### src/rtl/mem_req_arbiter_if.sv
// Bundle of two-port requester handshakes, memory-side port and status for mem_req_arbiter.
// slave = arbiter view, master = requester/memory environment view.
interface mem_req_arbiter_if #(
  parameter int ADDR_W = 16,
  parameter int DATA_W = 32
);
  logic              rq0_valid;
  logic              rq0_we;
  logic [ADDR_W-1:0] rq0_addr;
  logic [DATA_W-1:0] rq0_wdata;
  logic              rq0_ready;
  logic              rs0_valid;
  logic [DATA_W-1:0] rs0_rdata;

  logic              rq1_valid;
  logic              rq1_we;
  logic [ADDR_W-1:0] rq1_addr;
  logic [DATA_W-1:0] rq1_wdata;
  logic              rq1_ready;
  logic              rs1_valid;
  logic [DATA_W-1:0] rs1_rdata;

  logic [ADDR_W-1:0] mem_addr;
  logic [DATA_W-1:0] mem_wdata;
  logic              mem_wren;
  logic              mem_load_req;
  logic [DATA_W-1:0] mem_rdata;
  logic              mem_load_completed;
  logic              mem_store_completed;

  logic              busy;

  modport slave (
    input  rq0_valid, rq0_we, rq0_addr, rq0_wdata,
    input  rq1_valid, rq1_we, rq1_addr, rq1_wdata,
    input  mem_rdata, mem_load_completed, mem_store_completed,
    output rq0_ready, rs0_valid, rs0_rdata,
    output rq1_ready, rs1_valid, rs1_rdata,
    output mem_addr, mem_wdata, mem_wren, mem_load_req, busy
  );

  modport master (
    output rq0_valid, rq0_we, rq0_addr, rq0_wdata,
    output rq1_valid, rq1_we, rq1_addr, rq1_wdata,
    output mem_rdata, mem_load_completed, mem_store_completed,
    input  rq0_ready, rs0_valid, rs0_rdata,
    input  rq1_ready, rs1_valid, rs1_rdata,
    input  mem_addr, mem_wdata, mem_wren, mem_load_req, busy
  );
endinterface

### src/rtl/mem_req_arbiter.sv
// Two-port block load/store arbiter in front of a single memory, one transaction at a time.
// Define MEM_ARB_ROUND_ROBIN_EN for round-robin arbitration; default is fixed priority to port 0.
//
// state     | meaning
// ----------+---------------------------------------------------------------
// IDLE      | waiting for a request; grants a winner and latches its command
// LOAD      | mem_load_req held until mem_load_completed, rdata captured
// STORE     | mem_wren held until mem_store_completed
// STORE_REL | waits for mem_store_completed to drop before finishing
// RESP      | issues the one-cycle rs_valid pulse to the granted port
module mem_req_arbiter #(
  parameter int ADDR_W = 16,
  parameter int DATA_W = 32
) (
  input logic              clk,
  input logic              rst_n,
  mem_req_arbiter_if.slave bus
);

  typedef enum logic [2:0] {
    IDLE      = 3'd0,
    LOAD      = 3'd1,
    STORE     = 3'd2,
    STORE_REL = 3'd3,
    RESP      = 3'd4
  } state_t;

  state_t            state_q;
  logic [ADDR_W-1:0] addr_q;
  logic [DATA_W-1:0] wdata_q;
  logic              id_q;
  logic              rdy0_q, rdy1_q;
  logic              rsv0_q, rsv1_q;
  logic [DATA_W-1:0] rdata0_q, rdata1_q;
  logic              wren_q, ldreq_q;
`ifdef MEM_ARB_ROUND_ROBIN_EN
  logic              ptr_q;
`endif

  logic win_d;
  logic we_d;

  always_comb begin
    win_d = 1'b0;
`ifdef MEM_ARB_ROUND_ROBIN_EN
    // ptr_q names the port favoured on a tie
    win_d = (bus.rq0_valid && bus.rq1_valid) ? ptr_q : !bus.rq0_valid;
`else
    win_d = !bus.rq0_valid;
`endif
    we_d = win_d ? bus.rq1_we : bus.rq0_we;
  end

  always_ff @(posedge clk or negedge rst_n) begin
    if (!rst_n) begin
      state_q  <= IDLE;
      addr_q   <= '0;
      wdata_q  <= '0;
      id_q     <= 1'b0;
      rdy0_q   <= 1'b0;
      rdy1_q   <= 1'b0;
      rsv0_q   <= 1'b0;
      rsv1_q   <= 1'b0;
      rdata0_q <= '0;
      rdata1_q <= '0;
      wren_q   <= 1'b0;
      ldreq_q  <= 1'b0;
`ifdef MEM_ARB_ROUND_ROBIN_EN
      ptr_q    <= 1'b0;
`endif
    end else begin
      rdy0_q <= 1'b0;
      rdy1_q <= 1'b0;
      rsv0_q <= 1'b0;
      rsv1_q <= 1'b0;
      case (state_q)
        IDLE: begin
          if (bus.rq0_valid || bus.rq1_valid) begin
            id_q    <= win_d;
            addr_q  <= win_d ? bus.rq1_addr : bus.rq0_addr;
            wdata_q <= win_d ? bus.rq1_wdata : bus.rq0_wdata;
            rdy0_q  <= !win_d;
            rdy1_q  <= win_d;
`ifdef MEM_ARB_ROUND_ROBIN_EN
            ptr_q   <= !win_d;
`endif
            if (we_d) begin
              wren_q  <= 1'b1;
              state_q <= STORE;
            end else begin
              ldreq_q <= 1'b1;
              state_q <= LOAD;
            end
          end
        end
        LOAD: begin
          if (bus.mem_load_completed) begin
            ldreq_q <= 1'b0;
            if (id_q) rdata1_q <= bus.mem_rdata;
            else      rdata0_q <= bus.mem_rdata;
            state_q <= RESP;
          end
        end
        STORE: begin
          if (bus.mem_store_completed) begin
            wren_q  <= 1'b0;
            state_q <= STORE_REL;
          end
        end
        STORE_REL: begin
          if (!bus.mem_store_completed) state_q <= RESP;
        end
        RESP: begin
          rsv0_q  <= !id_q;
          rsv1_q  <= id_q;
          state_q <= IDLE;
        end
        default: state_q <= IDLE;
      endcase
    end
  end

  assign bus.rq0_ready    = rdy0_q;
  assign bus.rq1_ready    = rdy1_q;
  assign bus.rs0_valid    = rsv0_q;
  assign bus.rs1_valid    = rsv1_q;
  assign bus.rs0_rdata    = rdata0_q;
  assign bus.rs1_rdata    = rdata1_q;
  assign bus.mem_addr     = addr_q;
  assign bus.mem_wdata    = wdata_q;
  assign bus.mem_wren     = wren_q;
  assign bus.mem_load_req = ldreq_q;
  assign bus.busy         = (state_q != IDLE);

endmodule

### src/flat_wrapper.sv
// flat-port wrapper written by rule: the top's interface ports become plain ports
module mem_req_arbiter_flat 
#(
  parameter int ADDR_W = 16,
  parameter int DATA_W = 32
)
  (clk, rst_n, bus_rq0_valid, bus_rq0_we, bus_rq0_addr, bus_rq0_wdata, bus_rq1_valid, bus_rq1_we, bus_rq1_addr, bus_rq1_wdata, bus_mem_rdata, bus_mem_load_completed, bus_mem_store_completed, bus_rq0_ready, bus_rs0_valid, bus_rs0_rdata, bus_rq1_ready, bus_rs1_valid, bus_rs1_rdata, bus_mem_addr, bus_mem_wdata, bus_mem_wren, bus_mem_load_req, bus_busy);
  mem_req_arbiter_if #(.ADDR_W(ADDR_W), .DATA_W(DATA_W)) bus_i ();
  input logic clk;
  input logic rst_n;
  input wire logic [$bits(bus_i.rq0_valid)-1:0] bus_rq0_valid;
  input wire logic [$bits(bus_i.rq0_we)-1:0] bus_rq0_we;
  input wire logic [$bits(bus_i.rq0_addr)-1:0] bus_rq0_addr;
  input wire logic [$bits(bus_i.rq0_wdata)-1:0] bus_rq0_wdata;
  input wire logic [$bits(bus_i.rq1_valid)-1:0] bus_rq1_valid;
  input wire logic [$bits(bus_i.rq1_we)-1:0] bus_rq1_we;
  input wire logic [$bits(bus_i.rq1_addr)-1:0] bus_rq1_addr;
  input wire logic [$bits(bus_i.rq1_wdata)-1:0] bus_rq1_wdata;
  input wire logic [$bits(bus_i.mem_rdata)-1:0] bus_mem_rdata;
  input wire logic [$bits(bus_i.mem_load_completed)-1:0] bus_mem_load_completed;
  input wire logic [$bits(bus_i.mem_store_completed)-1:0] bus_mem_store_completed;
  output wire logic [$bits(bus_i.rq0_ready)-1:0] bus_rq0_ready;
  output wire logic [$bits(bus_i.rs0_valid)-1:0] bus_rs0_valid;
  output wire logic [$bits(bus_i.rs0_rdata)-1:0] bus_rs0_rdata;
  output wire logic [$bits(bus_i.rq1_ready)-1:0] bus_rq1_ready;
  output wire logic [$bits(bus_i.rs1_valid)-1:0] bus_rs1_valid;
  output wire logic [$bits(bus_i.rs1_rdata)-1:0] bus_rs1_rdata;
  output wire logic [$bits(bus_i.mem_addr)-1:0] bus_mem_addr;
  output wire logic [$bits(bus_i.mem_wdata)-1:0] bus_mem_wdata;
  output wire logic [$bits(bus_i.mem_wren)-1:0] bus_mem_wren;
  output wire logic [$bits(bus_i.mem_load_req)-1:0] bus_mem_load_req;
  output wire logic [$bits(bus_i.busy)-1:0] bus_busy;
  assign bus_i.rq0_valid = bus_rq0_valid;
  assign bus_i.rq0_we = bus_rq0_we;
  assign bus_i.rq0_addr = bus_rq0_addr;
  assign bus_i.rq0_wdata = bus_rq0_wdata;
  assign bus_i.rq1_valid = bus_rq1_valid;
  assign bus_i.rq1_we = bus_rq1_we;
  assign bus_i.rq1_addr = bus_rq1_addr;
  assign bus_i.rq1_wdata = bus_rq1_wdata;
  assign bus_i.mem_rdata = bus_mem_rdata;
  assign bus_i.mem_load_completed = bus_mem_load_completed;
  assign bus_i.mem_store_completed = bus_mem_store_completed;
  assign bus_rq0_ready = bus_i.rq0_ready;
  assign bus_rs0_valid = bus_i.rs0_valid;
  assign bus_rs0_rdata = bus_i.rs0_rdata;
  assign bus_rq1_ready = bus_i.rq1_ready;
  assign bus_rs1_valid = bus_i.rs1_valid;
  assign bus_rs1_rdata = bus_i.rs1_rdata;
  assign bus_mem_addr = bus_i.mem_addr;
  assign bus_mem_wdata = bus_i.mem_wdata;
  assign bus_mem_wren = bus_i.mem_wren;
  assign bus_mem_load_req = bus_i.mem_load_req;
  assign bus_busy = bus_i.busy;
  mem_req_arbiter #(.ADDR_W(ADDR_W), .DATA_W(DATA_W)) u_core (.clk(clk), .rst_n(rst_n), .bus(bus_i));
endmodule
### config.mk
export PLATFORM = asap7
export DESIGN_NAME = mem_req_arbiter_flat
export DESIGN_NICKNAME = d
export VERILOG_FILES = /design/src/rtl/mem_req_arbiter_if.sv /design/src/rtl/mem_req_arbiter.sv /design/src/flat_wrapper.sv
export SDC_FILE = /design/constraint.sdc
export NUM_CORES = 1
export LEC_CHECK = 0
export BUFFER_PORTS_ARGS = -buffer_cell BUFx2_ASAP7_75t_R
export CORE_ASPECT_RATIO = 1.25
export CORE_UTILIZATION = 45
export CORNER = TC
export CTS_CLUSTER_DIAMETER = 40
export DETAILED_ROUTE_END_ITERATION = 6
export PLACE_DENSITY = 0.74
export SYNTH_ARGS = -nofsm -noshare
export SYNTH_HDL_FRONTEND = slang
export SYNTH_SLANG_ARGS = --single-unit
### constraint.sdc
# times in ps, capacitances in fF
create_clock -name clk -period 315 [get_ports clk]
set_clock_uncertainty 15 [all_clocks]
set_input_delay 63 -clock clk [delete_from_list [all_inputs] [get_ports clk]]
set_output_delay 63 -clock clk [all_outputs]
set_load 2 [all_outputs]
### asap7_excerpts/config.mk
# Excerpt of asap7/config.mk
# The design's config.mk overrides what is set with ?=.
export DONT_USE_CELLS          = *x1p*_ASAP7* *xp*_ASAP7*
export DONT_USE_CELLS          += SDF* ICG*
export MIN_ROUTING_LAYER       ?= M2
export MIN_CLK_ROUTING_LAYER   ?= M4
export MAX_ROUTING_LAYER       ?= M7
### asap7_excerpts/tech.lef
# Excerpt of asap7/lef/asap7_tech_1x_201209.lef
LAYER M1
  TYPE ROUTING ;
  DIRECTION VERTICAL ;
  PITCH 0.036 ;
  WIDTH 0.018 ;
END M1
LAYER M2
  TYPE ROUTING ;
  DIRECTION HORIZONTAL ;
  WIDTH 0.018 ;
  PITCH 0.045 0.036 ;
END M2
LAYER M3
  TYPE ROUTING ;
  DIRECTION VERTICAL ;
  PITCH 0.036 ;
  WIDTH 0.018 ;
END M3
LAYER M4
  TYPE ROUTING ;
  DIRECTION HORIZONTAL ;
  PITCH 0.048 ;
  WIDTH 0.024 ;
END M4
LAYER M5
  TYPE ROUTING ;
  DIRECTION VERTICAL ;
  PITCH 0.048 ;
  WIDTH 0.024 ;
END M5
LAYER M6
  TYPE ROUTING ;
  DIRECTION HORIZONTAL ;
  PITCH 0.064 ;
  WIDTH 0.032 ;
END M6
LAYER M7
  TYPE ROUTING ;
  DIRECTION VERTICAL ;
  PITCH 0.064 ;
  WIDTH 0.032 ;
  TYPE ROUTING ;
  DIRECTION VERTICAL ;
END M7
# Excerpt of asap7/lef/asap7sc7p5t_28_R_1x_220121a.lef
SITE asap7sc7p5t
  CLASS CORE ;
  SIZE 0.054 BY 0.270 ;
END asap7sc7p5t
### asap7_excerpts/setRC.tcl
# Excerpt of asap7/setRC.tcl
# kohm/um and fF/um, for estimates until the routed wires are extracted.
set_layer_rc -layer M2 -resistance 4.62311E-02 -capacitance 1.84542E-01
set_layer_rc -layer M3 -resistance 3.63251E-02 -capacitance 1.53955E-01
set_layer_rc -layer M4 -resistance 2.03083E-02 -capacitance 1.89434E-01
set_layer_rc -layer M5 -resistance 1.93005E-02 -capacitance 1.71593E-01
set_layer_rc -layer M6 -resistance 1.18619E-02 -capacitance 1.76146E-01
set_layer_rc -layer M7 -resistance 1.25311E-02 -capacitance 1.47030E-01
set_wire_rc -signal -resistance 3.23151E-02 -capacitance 1.73323E-01
set_wire_rc -clock -resistance 5.13971E-02 -capacitance 1.44549E-01
### asap7_excerpts/cells.lib
/* Excerpt of the cell library that the flow read, with its values unchanged. It holds, for a
   selection of cell families, the type with the most total area after synthesis (run 1). Some cells
   of the worst setup path after layout (run 1) are included. Some of that path's arcs have their
   delay table, with only the index points near the path's slews and loads. Further tables are
   examples, with their first few index points only. Units and nominal conditions, the same in each
   file, are given once. Everything else is left out. */
/* asap7/lib/NLDM/asap7sc7p5t_INVBUF_RVT_TT_nldm_220122.lib.gz */
library (asap7sc7p5t_INVBUF_RVT_TT_nldm_211120) {
  delay_model : table_lookup;
  capacitive_load_unit (1,ff);
  leakage_power_unit : "1pW";
  time_unit : "1ps";
  voltage_unit : "1V";
  nom_temperature : 25;
  nom_voltage : 0.7;
  operating_conditions (PVT_0P7V_25C) {
    process : 1;
    temperature : 25;
    voltage : 0.7;
  }
  lu_table_template (delay_template_7x7_x1) {
    variable_1 : input_net_transition;
    variable_2 : total_output_net_capacitance;
  }
  cell (BUFx2_ASAP7_75t_R) {
    area : 0.0729;
    pin (Y) {
      direction : output;
      function : "A";
      max_capacitance : 92.16;
      timing () {
        related_pin : "A";
        timing_sense : positive_unate;
        timing_type : combinational;
        cell_fall (delay_template_7x7_x1) {
          index_1 ("5, 10, 20");
          index_2 ("1.44, 2.88");
          values ( \
            "18.469, 21.5177", \
            "20.1543, 23.2247", \
            "23.8343, 26.8191" \
          );
        }
      }
    }
    pin (A) {
      direction : input;
      capacitance : 0.534279;
    }
  }
  cell (INVx1_ASAP7_75t_R) {
    area : 0.04374;
    leakage_power () {
      value : 51.1588;
    }
    pin (Y) {
      direction : output;
      function : "!A";
      max_capacitance : 46.08;
      timing () {
        related_pin : "A";
        timing_sense : negative_unate;
        timing_type : combinational;
        cell_fall (delay_template_7x7_x1) {
          index_1 ("20, 40");
          index_2 ("0.72, 1.44");
          values ( \
            "10.1061, 13.3743", \
            "13.269, 17.8226" \
          );
        }
      }
    }
    pin (A) {
      direction : input;
      capacitance : 0.619928;
    }
  }
}
/* asap7/lib/NLDM/asap7sc7p5t_OA_RVT_TT_nldm_211120.lib.gz */
library (asap7sc7p5t_OA_RVT_TT_nldm_211120) {
  cell (OA21x2_ASAP7_75t_R) {
    area : 0.10206;
    leakage_power () {
      value : 177.822;
    }
    pin (Y) {
      direction : output;
      function : "(A1 * B) + (A2 * B)";
      max_capacitance : 92.16;
    }
    pin (A1) {
      direction : input;
      capacitance : 0.554684;
    }
    pin (A2) {
      direction : input;
      capacitance : 0.584891;
    }
    pin (B) {
      direction : input;
      capacitance : 0.572654;
    }
  }
}
/* asap7/lib/NLDM/asap7sc7p5t_SEQ_RVT_TT_nldm_220123.lib */
library (asap7sc7p5t_SEQ_RVT_TT_nldm_220123) {
  lu_table_template (delay_template_7x7) {
    variable_1 : input_net_transition;
    variable_2 : total_output_net_capacitance;
  }
  power_lut_template (passive_power_template_7x1) {
    variable_1 : input_transition_time;
  }
  cell (DFFASRHQNx1_ASAP7_75t_R) {
    area : 0.37908;
    leakage_power () {
      value : 288.555;
    }
    pin (QN) {
      direction : output;
      function : "IQN";
      max_capacitance : 46.08;
      timing () {
        related_pin : "CLK";
        timing_sense : non_unate;
        timing_type : rising_edge;
        cell_rise (delay_template_7x7) {
          index_1 ("5, 10, 20");
          index_2 ("0.72, 1.44, 2.88, 5.76");
          values ( \
            "51.286, 56.4726, 65.0016, 79.1087", \
            "53.0107, 58.1956, 66.7304, 80.8384", \
            "56.3661, 61.5683, 70.0939, 84.197" \
          );
        }
      }
    }
    pin (CLK) {
      direction : input;
      capacitance : 0.462899;
      internal_power () {
        when : "(!D * !RESETN * !SETN * !QN)";
        rise_power (passive_power_template_7x1) {
          index_1 ("5, 10, 20");
          values ( \
            "0.267014, 0.264108, 0.259228" \
          );
        }
      }
    }
    pin (D) {
      direction : input;
      capacitance : 0.561679;
    }
    pin (RESETN) {
      direction : input;
      capacitance : 0.73979;
    }
    pin (SETN) {
      direction : input;
      capacitance : 1.07945;
    }
    ff (IQN,IQNN) {
      clear : "!SETN";
      clocked_on : "CLK";
      next_state : "!D";
      preset : "!RESETN";
    }
  }
}
/* asap7/lib/NLDM/asap7sc7p5t_SIMPLE_RVT_TT_nldm_211120.lib.gz */
library (asap7sc7p5t_SIMPLE_RVT_TT_nldm_211120) {
  lu_table_template (delay_template_7x7_x1) {
    variable_1 : input_net_transition;
    variable_2 : total_output_net_capacitance;
  }
  cell (AND3x2_ASAP7_75t_R) {
    area : 0.10206;
    pin (Y) {
      direction : output;
      function : "(A * B * C)";
      max_capacitance : 92.16;
      timing () {
        related_pin : "A";
        timing_sense : positive_unate;
        timing_type : combinational;
        cell_rise (delay_template_7x7_x1) {
          index_1 ("20, 40");
          index_2 ("1.44, 2.88, 5.76, 11.52");
          values ( \
            "31.0709, 35.2807, 42.2934, 54.6271", \
            "36.7671, 40.9843, 48.0089, 60.3513" \
          );
        }
      }
    }
    pin (A) {
      direction : input;
      capacitance : 0.590458;
    }
    pin (B) {
      direction : input;
      capacitance : 0.550805;
    }
    pin (C) {
      direction : input;
      capacitance : 0.584114;
    }
  }
  cell (NAND2x1_ASAP7_75t_R) {
    area : 0.08748;
    leakage_power () {
      value : 91.2355;
    }
    pin (Y) {
      direction : output;
      function : "(!A) + (!B)";
      max_capacitance : 46.08;
    }
    pin (A) {
      direction : input;
      capacitance : 0.990183;
    }
    pin (B) {
      direction : input;
      capacitance : 0.990331;
    }
  }
}
=== Word-level counts from Yosys, hierarchy flattened ===
Index checks and enable logic that the tools add are counted.

* Bits in registers: 122
* Input port bits: 136
* Output and inout bits: 119
* Logic and storage cells: 59

* Eq/ne operators: 10
* Mux-type cells: 23
* Bitwise gates (word level): 1
* Reduce and logical (&&, ||, !) cells: 13

{| class="wikitable"
|+ Operators by type and width
! kind !! count
|-
| 32-bit two-way mux || 1
|-
| 16-bit two-way mux || 1
|-
| 1-bit two-way mux || 13
|-
| 3-bit two-way mux || 4
|-
| 3-bit one-hot mux with 4 select lines || 1
|-
| 4-bit AND reduction || 3
|-
| 2-bit != test, second input constant || 4
|-
| 3-bit by 2-bit equality test with 1-bit output, second input constant || 2
|-
| 3-bit AND reduction || 2
|-
| 2-bit by 1-bit != test with 1-bit output, second input constant || 2
|-
| 1-bit one-hot mux with 2 select lines || 2
|-
| 2-bit nonzero test || 2
|-
| 3-bit by 1-bit equality test with 1-bit output, second input constant || 1
|-
| 3-bit equality test, second input constant || 1
|-
| 3-bit logical NOT || 1
|-
| 3-bit nonzero test || 1
|-
| 1-bit logical NOT || 2
|-
| 2-bit two-way mux || 1
|-
| 2-bit AND reduction || 1
|-
| 1-bit logical OR || 1
|-
| 1-bit NOT || 1
|}

=== Logic depth before layout (Yosys ltp) ===
Gate-level depths: netlist (run 1).

* Word-level depth: 4
* Gate-level depth with buffers: 7
* Mapped depth without buffers: 4

=== Worst setup path before layout (run 1) ===
OpenSTA, ideal clock, no wires.

* Path kind: register to register
* From: register u_core.state_q[2]
* To: register u_core.wdata_q[11] (netlist: u_core.bus.mem_wdata[11])
* Library setup time: 25.8 ps
* Arrival: 226.1 ps
* Required time: 274.2 ps
* Setup slack: 48.1 ps
* Cell stages (with the launch flop): 7
* Path buffers: 2
* Clock period less this slack: 266.9 ps
* Path through: DFFASRHQNx1 -> AND3x1 -> AND2x2 -> BUFx6f -> BUFx2 -> OA211x2 -> AOI21x1

* Word-level cells in the longest chain between the ends: 2

{| class="wikitable"
|+ RTL lines
! element !! line !! RTL
|-
| from (decl) || mem_req_arbiter.sv:28 || <nowiki>state_t state_q;</nowiki>
|-
| from (signal assigned) || mem_req_arbiter.sv:56 || <nowiki>state_q <= IDLE;</nowiki>
|-
| from (signal assigned) || mem_req_arbiter.sv:89 || <nowiki>state_q <= STORE;</nowiki>
|-
| from (signal assigned) || mem_req_arbiter.sv:92 || <nowiki>state_q <= LOAD;</nowiki>
|-
| 3-bit logical NOT || mem_req_arbiter.sv:76 || <nowiki>case (state_q)</nowiki>
|-
| 2-bit AND reduction (no source line) || -- ||
|-
| to (signal assigned) || mem_req_arbiter.sv:81 || <nowiki>wdata_q <= win_d ? bus.rq1_wdata : bus.rq0_wdata;</nowiki>
|-
| to (decl) || mem_req_arbiter.sv:30 || <nowiki>logic [DATA_W-1:0] wdata_q;</nowiki>
|}

Every way passes these cells.
A chain may end at the register's enable or synchronous reset.

=== Final worst setup path (run 1) ===
* From: register u_core.state_q[2]
* To: output port bus_busy

* Word-level cells in the longest chain between the ends: 1

{| class="wikitable"
|+ RTL lines
! element !! line !! RTL
|-
| 3-bit nonzero test || mem_req_arbiter.sv:133 || <nowiki>assign bus.busy = (state_q != IDLE);</nowiki>
|-
| to (decl) || flat_wrapper.sv:32 || <nowiki>output wire logic [$bits(bus_i.busy)-1:0] bus_busy;</nowiki>
|}

Every way passes these cells.

=== Cells and area after synthesis (run 1), for the excerpt's cell types ===
{| class="wikitable"
|+ Instances and area
! cell type !! count !! total area (sq um)
|-
| DFFASRHQNx1 || 122 || 46.248
|-
| NAND2x1 || 114 || 9.973
|-
| INVx1 || 173 || 7.567
|-
| OA21x2 || 68 || 6.940
|-
| BUFx2 || 20 || 1.458
|-
| other types (16) || 141 || 16.825
|-
| all cells || 638 || 89.011
|}

=== Cell delays on the worst setup path of the routed design (run 1) ===
Extracted parasitics: loads include the wires, and delays are computed at the effective capacitance, not at the whole load.

* Path kind: register to output
* Launch clock arrival: 81.2 ps

{| class="wikitable"
|+ Arcs
! cell type !! arc !! transitions !! wire delay to the input (ps) !! input slew (ps) !! fanout !! load capacitance (fF) !! arc delay (ps)
|-
| DFFASRHQNx1 || CLK->QN || rise->rise || 0.0 || 13.1 || 3 || 2.47 || 65.2
|-
| AND3x2 || A->Y || rise->rise || 0.4 || 36.2 || 5 || 3.79 || 42.0
|-
| INVx1 || A->Y || rise->fall || 0.4 || 25.6 || 1 || 0.78 || 11.3
|-
| BUFx2 || A->Y || fall->fall || 0.1 || 11.7 || 1 || 2.87 || 23.5
|}

* Arrival: 224.6 ps
* Required time: 237.0 ps
* Setup slack: 12.4 ps

==> results.ini, run 1 <==
[run_status]
outcome=finished clean

[critical_path]
maximum_fanout_along_the_worst_path=5
worstSetupStartpointType=flip-flop
critical_path.reg2reg.startpoint=u_core.state_q[1]$_DFFE_PN0P_
worst_ep_arrival_time_ps=225
r2r-end=u_core.bus.mem_wdata[8]$_DFFE_PN0P_
crit_path_end_kind=primary output
timing.reg2reg.setup_slack_ps=13
timing_worst_setup_path_type=reg2out
worst-r2r-cell-count=4
worst_ep_required_time_ps=237

[synthesis]
syn-cell-area_sq_um=89.0
synth_largest_area_cell=DFFASRHQNx1
yosysSeqAreaShare_pct=52.0
post_synth_num_cell_types=21
netlist_instances=638
synth_top_cell_area_share_pct=52.0
yosysWarningCount=1
syn_area_per_cell_sq_um=0.140
yosys-top-cells-area=DFFASRHQNx1 52%, NAND2x1 11%, INVx1 8.5%
synth-seq-cells=122

[sta]
layout_worst_path_cycle_share_pct=96.1
setup_total_negative_slack_ps=0
drv_slew=0
fmax_mhz=3300
rsz0062_at_grt=false
report.final.setup_viol=0
finalWorstPathRequiredPeriod_ps=303
count_of_endpoints_failing_hold_in_the_final_timing_report=0
timing.slew.headroom_pct=52.5
pin_slew_with_the_least_headroom_to_its_limit_ps=152

[grt]
groute.usage.overall_pct=9.30
first_global_vias=6506
first_pass_grt_wire_length_um=3110
gr-total-overflow=0
grt_max_degree=65

[routing]
drt_iter0_markers=176
vias=6935
m4_routed_wirelength_um=279
dr_wl_m3_um=907
route.detailed.drc=0
totalWireLength_um=1970
drt.antenna.violating_nets=0
wl_per_cell_um=1.63
drt_first_pass_iters=3
wl_m2_um=647
route.detailed.vias_per_inst=5.75

[power_and_ir_drop]
p_leak_nw=87.7
power_per_cell_area_nw_per_um2=20600
peakVddDrop_uv=5410

[floorplanning]
fp.dieArea_sq_um=258
initial_utilization_pct=46.2
ios=255
die_h_um=17.7
fp.dieW_um=14.6
placement_rows=57
fp.coreArea_sq_um=193

[clock_tree]
cts.root.buffer_cell=BUFx4
clock_tree.htree_level_count=4
clockBufferDepth=2
cts_sinks=122
clk_pin_slew_ps=14
cts_buffers=17
clk_latency_ps=81
cts_tree=done

[worst_hold_path]
hold_depth=4
hold_path_end=u_core.bus.mem_addr[5]$_DFFE_PN0P_
hold_class=in2reg
hold_path_startpoint=bus_rq0_addr[5]

[layout]
most_frequent_cells_in_the_layout=326 x BUFx2, 172 x INVx1, 122 x DFFASRHQNx1, 122 x TIEHIx1, 114 x NAND2x1
layout_commonest_cell=BUFx2
fraction_of_final_layout_cells_sized_beyond_drive_strength_1_pct=45.6
area_growth_pct=39.2
nets=1216
postLayoutCellArea_sq_um=124
antenna_cells=0

[placement]
buffer_ports.inserted=254
place.detailed.hpwl_um=1450
gp_congestion=0.570
dpl-instance-area_sq_um=114

[job]
cap_violations=0

power by group:
| group | switching [mW] | internal [mW] |
|---|---|---|
| clock | 0.180 | 0.313 |
| sequential | 0.162 | 0.795 |
| combinational | 0.546 | 0.562 |
| total | 0.887 | 1.67 |
per-layer routing:
| metal | track usage [%] | vias to the layer above | part of all wire [%] |
|---|---|---|---|
| M7 | 0 | - | 0 |
| M6 | 0 | 0 | 0 |
| M5 | 4.39 | 0 | 6.7 |
| M4 | 5.99 | 129 | 14 |
| M3 | 17.1 | 504 | 46 |
| M2 | 19.0 | 3586 | 33 |
| M1 | - | 2716 | - |
Yosys cell counts:
cell and n:
INVx1 173, DFFASRHQNx1 122, NAND2x1 114, OA21x2 68, AOI21x1 50, OA211x2 49
BUFx2 20, AND2x2 6, BUFx12f 6, BUFx4f 6, AND3x1 5, AO21x1 4
BUFx6f 4, AND4x1 2, OR2x2 2, OR5x1 2, AO32x1 1, INVx4 1
NOR3x1 1, OR3x1 1, TIEHIx1 1
logic make-up after synthesis:
family          share of synthesized area [%]
buf+inv                                  13.4
compound gates                           21.3
simple gates                             13.3
flops                                    52.0
other cells                            0.0491
repair_timing:
action                     in CTS  in global routing
gates cloned                    0                  0
hold endpoints to repair      105                 25
resized for setup               1                  0
hold buffers                   49                 19
setup buffers                   1                  1
setup endpoints to repair       1                 27
layout make-up:
type | count | area (sq um)
fill | 1007 | 68.9
clock inverter | 4 | 0.321
timing repair buffer | 338 | 25.4
inverter | 174 | 7.68
tie | 122 | 5.34
sequential | 122 | 46.2
multi-input combinational | 305 | 30.8
clock buffer | 28 | 4.87
tap | 114 | 3.32
registers in the layout, summed over array words and instances, names as in the netlist:
register and flops:
u_core.id_q 1, u_core.bus.rs1_rdata 32, u_core.bus.mem_wren 1, u_core.bus.rs0_rdata 32
u_core.bus.rs0_valid 1, u_core.bus.mem_wdata 32, u_core.bus.rq0_ready 1, u_core.bus.rq1_ready 1
u_core.bus.rs1_valid 1, u_core.bus.mem_addr 16, u_core.bus.mem_load_req 1, u_core.state_q 3
worst max-delay path, cell delays in order, from the launching register on:
cell and delay (ps):
DFFASRHQNx1 65, AND3x2 42, INVx1 11, BUFx2 24
worst max-delay path by stage:
stage                                   from  slack (ps)  cells after the start                                   end
4_1_cts        u_core.state_q[1]$_DFFE_PN0P_           3                      3                              bus_busy
5_1_grt        u_core.state_q[2]$_DFFE_PN0P_           1                      3                              bus_busy
2_1_floorplan  u_core.state_q[2]$_DFFE_PN0P_          48                      6  u_core.bus.mem_wdata[11]$_DFFE_PN0P_
3_5_place_dp   u_core.state_q[0]$_DFFE_PN0P_           2                      4    u_core.bus.mem_addr[9]$_DFFE_PN0P_
3_3_place_gp   u_core.state_q[0]$_DFFE_PN0P_           4                      4   u_core.bus.mem_addr[11]$_DFFE_PN0P_
6_report       u_core.state_q[2]$_DFFE_PN0P_          12                      3                              bus_busy
per-stage QoR:
stage	hold slack (ps)	worst slack (ps)	power [mW]	std cells	util [%]
after global placement	42.9	4.36	2.05	1105	58.9
after CTS	0.0367	2.59	2.57	1187	63.5
final	3.88	12.4	2.56	1207	64.3
after global routing	0.00945	1.34	2.65	1207	64.3
after floorplan	26.8	48.1	1.74	759	-
after detailed placement	42.9	2.06	2.06	1105	58.9
(Power assumes the default switching activity.)
==> run 2, diff against run 1 <==
--- a/config.mk
+++ b/config.mk
@@ -11,7 +11,7 @@
 export CORNER = TC
 export CTS_CLUSTER_DIAMETER = 40
 export DETAILED_ROUTE_END_ITERATION = 6
-export PLACE_DENSITY = 0.74
+export PLACE_DENSITY = 0.71
 export SYNTH_ARGS = -nofsm -noshare
 export SYNTH_HDL_FRONTEND = slang
 export SYNTH_SLANG_ARGS = --single-unit
==> run 2 against run 1 <==
The run now ends with negative setup slack unresolved; sequential power hardly changed; non-clock buffer count up 40; global-route usage up 0.36 points; combinational power increased by 5%; first-iteration DRC count is 11% lower; core utilization rose by 1.5 points; die area is the same.
==> results.ini, run 2 (same netlist as run 1, synthesis figures left out) <==
[floorplanning]
ios=255  ; unchanged
fp.dieW_um=14.6  ; unchanged
initial_utilization_pct=46.2  ; unchanged
placement_rows=57  ; unchanged
die_h_um=17.7  ; unchanged
fp.coreArea_sq_um=193  ; unchanged
fp.dieArea_sq_um=258  ; unchanged

[placement]
buffer_ports.inserted=254  ; unchanged
pre_cts_slack_ps=25.8  ; was 2.06 ps
gp_congestion=0.575  ; was 0.570
dpl-instance-area_sq_um=114  ; about the same
place.detailed.hpwl_um=1530  ; was 1450 um
placed_cells_incl_taps=1111  ; was 1105

[worst_hold_path]
hold_class=in2reg  ; unchanged

[clock_tree]
cts.root.buffer_cell=BUFx4  ; unchanged
clk_latency_ps=82  ; was 81 ps
clock_tree.htree_level_count=4  ; unchanged
cts_tree=done  ; unchanged
cts_repair_resize_count=0  ; was 1
cts_sinks=122  ; unchanged
cts_buffers=17  ; unchanged
clockBufferDepth=2  ; unchanged
clk_pin_slew_ps=14  ; about the same

[run_status]
failed_checks=negative setup slack
outcome=finished with violations  ; was finished clean

[sta]
fmax_mhz=3130  ; was 3300 MHz
finalWorstPathRequiredPeriod_ps=320  ; was 303 ps
layout_worst_path_cycle_share_pct=102  ; was 96.1%
count_of_endpoints_failing_hold_in_the_final_timing_report=0  ; unchanged
pin_slew_with_the_least_headroom_to_its_limit_ps=143  ; was 152 ps
report.final.setup_viol=8  ; was 0
rsz0062_at_grt=false  ; unchanged
timing.slew.headroom_pct=55.3  ; was 52.5%
drv_slew=0  ; unchanged
layout_setup_ws_ps=-4.94  ; was 12.4 ps

[critical_path]
worst_ep_required_time_ps=365  ; was 237 ps
crit_path_end_kind=flip-flop  ; was primary output
maximum_fanout_along_the_worst_path=64  ; was 5
worst_ep_arrival_time_ps=370  ; was 225 ps
timing_worst_setup_path_type=reg2reg  ; was reg2out
worstSetupStartpointType=flip-flop  ; unchanged

[layout]
layout_commonest_cell=BUFx2  ; unchanged
layout.core_utilization_pct=65.8  ; was 64.3%
area_growth_pct=42.5  ; was 39.2%
area.sequential_sq_um=46.2  ; unchanged
n_fill_cell=1053  ; was 1007
antenna_cells=0  ; unchanged
fraction_of_final_layout_cells_sized_beyond_drive_strength_1_pct=47.4  ; was 45.6%
nets=1256  ; was 1216
multi_input_area_sq_um=30.7  ; was 30.8 sq um
postLayoutCellArea_sq_um=127  ; was 124 sq um
most_frequent_cells_in_the_layout=357 x BUFx2, 172 x INVx1, 122 x DFFASRHQNx1, 122 x TIEHIx1, 114 x NAND2x1  ; was 326 x BUFx2, 172 x INVx1, 122 x DFFASRHQNx1, 122 x TIEHIx1, 114 x NAND2x1
layoutNonFillerInstCount=1247  ; was 1207

[grt]
grt_max_degree=65  ; unchanged
first_global_vias=6582  ; was 6506
first_pass_grt_wire_length_um=3240  ; was 3110 um
gr-total-overflow=0  ; unchanged
groute.usage.overall_pct=9.66  ; was 9.30%

[power_and_ir_drop]
p_leak_nw=91.7  ; was 87.7 nW
peakVddDrop_uv=5340  ; was 5410 uV
power_per_cell_area_nw_per_um2=20500  ; was 20600 nW/um^2

[routing]
route.detailed.drc=0  ; unchanged
route.detailed.vias_per_inst=5.69  ; was 5.75
wl_per_cell_um=1.65  ; was 1.63 um
totalWireLength_um=2060  ; was 1970 um
drt_iter0_markers=157  ; was 176
drt_first_pass_iters=4  ; was 3
dr_wl_m3_um=967  ; was 907 um
wl_m2_um=702  ; was 647 um
vias=7091  ; was 6935
drt.antenna.violating_nets=0  ; unchanged
m4_routed_wirelength_um=279  ; unchanged
topRoutingLayerUsed=M5  ; unchanged

[job]
cap_violations=0  ; unchanged

## run 2: cell types whose count changed in the layout (fill, tap and decap cells not counted)
| cell | before | now |
|---|---|---|
| BUFx3 | 10 | 14 |
| BUFx10 | 20 | 19 |
| INVx3 | 3 | 6 |
| BUFx6f | 6 | 8 |
| BUFx8 | 3 | 2 |
| BUFx2 | 326 | 357 |
| INVx5 | 0 | 2 |
| AND3x2 | 1 | 0 |
| AND3x1 | 4 | 5 |
## run 2: final cells by class
cell class,instances,share of cell area (%)
clock buffers,23,3.37
clock inverters,9,0.586
inverters,174,6.06
multi-input cells,305,24.2
flip-flops and latches,122,36.5
well taps,114,2.62
tie cells,122,4.21
repair buffers,378,22.5
## run 2: what timing repair did
action | in CTS | in global routing
pin swaps | 0 | 1
endpoints found under the hold margin | 105 | 36
endpoints found under the setup margin | 1 | 1
hold buffers | 39 | 63
setup buffers | 3 | 0
## run 2: final timing paths
kind,start,cells after the start,slack (ps),endpoint
min reg2reg,u_core.bus.mem_wdata[11]$_DFFE_PN0P_,1,42,u_core.bus.mem_wdata[11]$_DFFE_PN0P_
max,u_core.state_q[2]$_DFFE_PN0P_,6,-5,u_core.bus.rs0_rdata[26]$_DFFE_PN0P_
max in group asynchronous,rst_n,4,172,u_core.bus.mem_wdata[3]$_DFFE_PN0P_
min,bus_rq1_addr[3],4,3,u_core.bus.mem_addr[3]$_DFFE_PN0P_
max reg2reg,u_core.state_q[2]$_DFFE_PN0P_,6,-5,u_core.bus.rs0_rdata[26]$_DFFE_PN0P_
min in group asynchronous,rst_n,3,8,u_core.bus.rs1_rdata[2]$_DFFE_PN0P_
## run 2: layer usage
| metal | track usage [%] | vias to the layer above |
|---|---|---|
| M7 | 0 | - |
| M6 | 0 | 0 |
| M5 | 4.17 | 0 |
| M4 | 6.08 | 120 |
| M3 | 17.7 | 452 |
| M2 | 20.2 | 3723 |
| M1 | - | 2796 |
## run 2: power by group
part / leakage, nW / internal, mW / switching, mW / total (mW)
Clock: 7.10 / 0.288 / 0.194 / 0.482
Sequential: 22.9 / 0.795 / 0.162 / 0.957
Combinational: 61.7 / 0.594 / 0.563 / 1.16
Total: 91.7 / 1.68 / 0.919 / 2.60
## run 2: worst max-delay path, cell delays in order, from the launching register on
cell and delay [ps]:
DFFASRHQNx1 60, BUFx3 26, INVx1 20, OR5x1 49
BUFx10 35, NAND2x1 31, OA21x2 26
## run 2: per-stage QoR
stage / setup TNS, ps / hold slack [ps] / power, mW
after CTS: 0 / 0.850 / 2.58
after global routing: 0 / -0.451 / 2.69
after global placement: 0 / 42.9 / 2.07
final: -23.7 / 2.50 / 2.60
after floorplan: 0 / 26.8 / 1.74
after detailed placement: 0 / 42.7 / 2.08
==> run 3, diff against run 2 <==
--- a/config.mk
+++ b/config.mk
@@ -12,6 +12,7 @@
 export CTS_CLUSTER_DIAMETER = 40
 export DETAILED_ROUTE_END_ITERATION = 6
 export PLACE_DENSITY = 0.71
+export RECOVER_POWER = 100
 export SYNTH_ARGS = -nofsm -noshare
 export SYNTH_HDL_FRONTEND = slang
 export SYNTH_SLANG_ARGS = --single-unit
==> run 3 against run 2 <==
Setup slack about the same; highest routed layer unchanged; the flow still finishes with violations (negative setup slack); sequential share of layout area up 0.071 points; count of clock-buffer cells in the layout unchanged; hold slack about the same; maximum frequency unchanged; clock power about the same; core utilization down 0.13 points; via count about the same; register-to-register slack about the same; flip-flop and latch count unchanged; die area unchanged.
==> results.ini, run 3 (same netlist as run 1, synthesis figures left out) <==
[grt]
grt_busiest_layer=M2  ; unchanged
grt_max_degree=65  ; unchanged
gr-total-overflow=0  ; unchanged
groute.layer.m4.usage_pct=6.08  ; unchanged
first_pass_grt_wire_length_um=3240  ; unchanged
first_global_vias=6582  ; unchanged
groute.layer.m2.usage_pct=20.2  ; unchanged
gr-usage-m3_pct=17.7  ; unchanged
groute.usage.overall_pct=9.66  ; unchanged

[critical_path]
timing.reg2reg.setup_slack_ps=-5  ; about the same
startpoint=u_core.state_q[2]$_DFFE_PN0P_  ; unchanged
worstSetupStartpointType=flip-flop  ; unchanged
maximum_fanout_along_the_worst_path=64  ; unchanged
crit_path_end_kind=flip-flop  ; unchanged
worst_ep_required_time_ps=365  ; about the same
timing_worst_setup_path_type=reg2reg  ; unchanged
critical_path.reg2reg.startpoint=u_core.state_q[2]$_DFFE_PN0P_  ; unchanged
worst_ep_arrival_time_ps=370  ; about the same

[sta]
report.final.setup_viol=8  ; unchanged
setup_total_negative_slack_ps=-23.7  ; about the same
layout_setup_ws_ps=-4.94  ; about the same
final_hold_slack_ps=2.51  ; was 2.50 ps
count_of_endpoints_failing_hold_in_the_final_timing_report=0  ; unchanged
pin_slew_with_the_least_headroom_to_its_limit_ps=180  ; was 143 ps
drv_slew=0  ; unchanged
rsz0062_at_grt=false  ; unchanged
finalWorstPathRequiredPeriod_ps=320  ; about the same
layout_worst_path_cycle_share_pct=102  ; about the same
timing.slew.headroom_pct=43.7  ; was 55.3%
fmax_mhz=3130  ; unchanged

[job]
cap_violations=0  ; unchanged

[placement]
dpl-instance-area_sq_um=114  ; unchanged
pre_cts_slack_ps=25.8  ; unchanged
place.detailed.hpwl_um=1530  ; unchanged
buffer_ports.inserted=254  ; unchanged
placed_cells_incl_taps=1111  ; unchanged
gp_congestion=0.575  ; unchanged

[clock_tree]
cts_buffers=17  ; unchanged
clk_latency_ps=82  ; about the same
cts_sinks=122  ; unchanged
clock_tree.htree_level_count=4  ; unchanged
cts_tree=done  ; unchanged
clockBufferDepth=2  ; unchanged
clk_pin_slew_ps=14  ; about the same
cts.root.buffer_cell=BUFx4  ; unchanged

[power_and_ir_drop]
peakVddDrop_uv=5310  ; was 5340 uV
p_leak_nw=91.2  ; was 91.7 nW
total_power_mw=2.59  ; was 2.60 mW
power_per_cell_area_nw_per_um2=20500  ; about the same

[layout]
nets=1256  ; unchanged
layoutNonFillerInstCount=1247  ; unchanged
layout_commonest_cell=BUFx2  ; unchanged
antenna_cells=0  ; unchanged
layout.core_utilization_pct=65.7  ; was 65.8%
area_growth_pct=42.2  ; was 42.5%
most_frequent_cells_in_the_layout=366 x BUFx2, 172 x INVx1, 122 x DFFASRHQNx1, 122 x TIEHIx1, 114 x NAND2x1  ; was 357 x BUFx2, 172 x INVx1, 122 x DFFASRHQNx1, 122 x TIEHIx1, 114 x NAND2x1
fraction_of_final_layout_cells_sized_beyond_drive_strength_1_pct=47.4  ; unchanged
postLayoutCellArea_sq_um=127  ; about the same

[floorplanning]
die_h_um=17.7  ; unchanged
fp.dieW_um=14.6  ; unchanged
fp.coreArea_sq_um=193  ; unchanged
initial_utilization_pct=46.2  ; unchanged
fp.dieArea_sq_um=258  ; unchanged
placement_rows=57  ; unchanged
ios=255  ; unchanged

[worst_hold_path]
hold_path_startpoint=bus_rq1_addr[3]  ; unchanged
hold_class=in2reg  ; unchanged

[routing]
route.detailed.drc=0  ; unchanged
wl_per_cell_um=1.65  ; unchanged
route.detailed.vias_per_inst=5.68  ; was 5.69
drt_first_pass_iters=4  ; unchanged
drt.antenna.violating_nets=0  ; unchanged
vias=7088  ; was 7091
totalWireLength_um=2060  ; unchanged
drt_iter0_markers=157  ; unchanged

[run_status]
failed_checks=negative setup slack  ; unchanged
outcome=finished with violations  ; unchanged

==> run 3: cell types whose count changed in the layout (fill, tap and decap cells not counted) <==
cell,previous run,this run
BUFx2,357,366
BUFx6f,8,6
BUFx3,14,7
==> run 3: report_power, final <==
group	switching [mW]	internal (mW)	total [mW]
clock network	0.194	0.288	0.482
registers	0.162	0.795	0.957
logic	0.563	0.590	1.15
total	0.919	1.67	2.59
==> run 3: timing repair <==
action	CTS	global route
pin swaps	0	1
setup buffers	3	0
gates cloned	0	0
hold endpoints to repair	105	36
gates resized for setup	0	0
setup endpoints to repair	1	1
hold buffers	39	63
==> run 3: worst max-delay path, stage by stage (launching register included) <==
cell	delay, ps
DFFASRHQNx1	60
BUFx3	26
INVx1	20
OR5x1	49
BUFx10	35
NAND2x1	31
OA21x2	26
==> run 3: worst paths after layout <==
check | to | cells after the start
max in group asynchronous | u_core.bus.mem_wdata[3]$_DFFE_PN0P_ | 4
min | u_core.bus.mem_addr[3]$_DFFE_PN0P_ | 4
min reg2reg | u_core.bus.mem_wdata[11]$_DFFE_PN0P_ | 1
min in group asynchronous | u_core.bus.rs1_rdata[2]$_DFFE_PN0P_ | 3
max reg2reg | u_core.bus.rs0_rdata[26]$_DFFE_PN0P_ | 6
max | u_core.bus.rs0_rdata[26]$_DFFE_PN0P_ | 6
==> run 3: area by class of cell <==
class                      count  area [sq um]
multi-input combinational    305          30.7
sequential                   122          46.2
clock buffer                  23          4.27
tie                          122          5.34
tap                          114          3.32
fill                        1050          66.2
clock inverter                 9         0.744
timing repair buffer         378          28.2
inverter                     174          7.68
==> run 3: routing by layer <==
layer	vias to the layer above	wire length [um]
M1	2796	-
M2	3720	702
M3	452	967
M4	120	279
M5	0	113
M6	0	0
M7	-	0
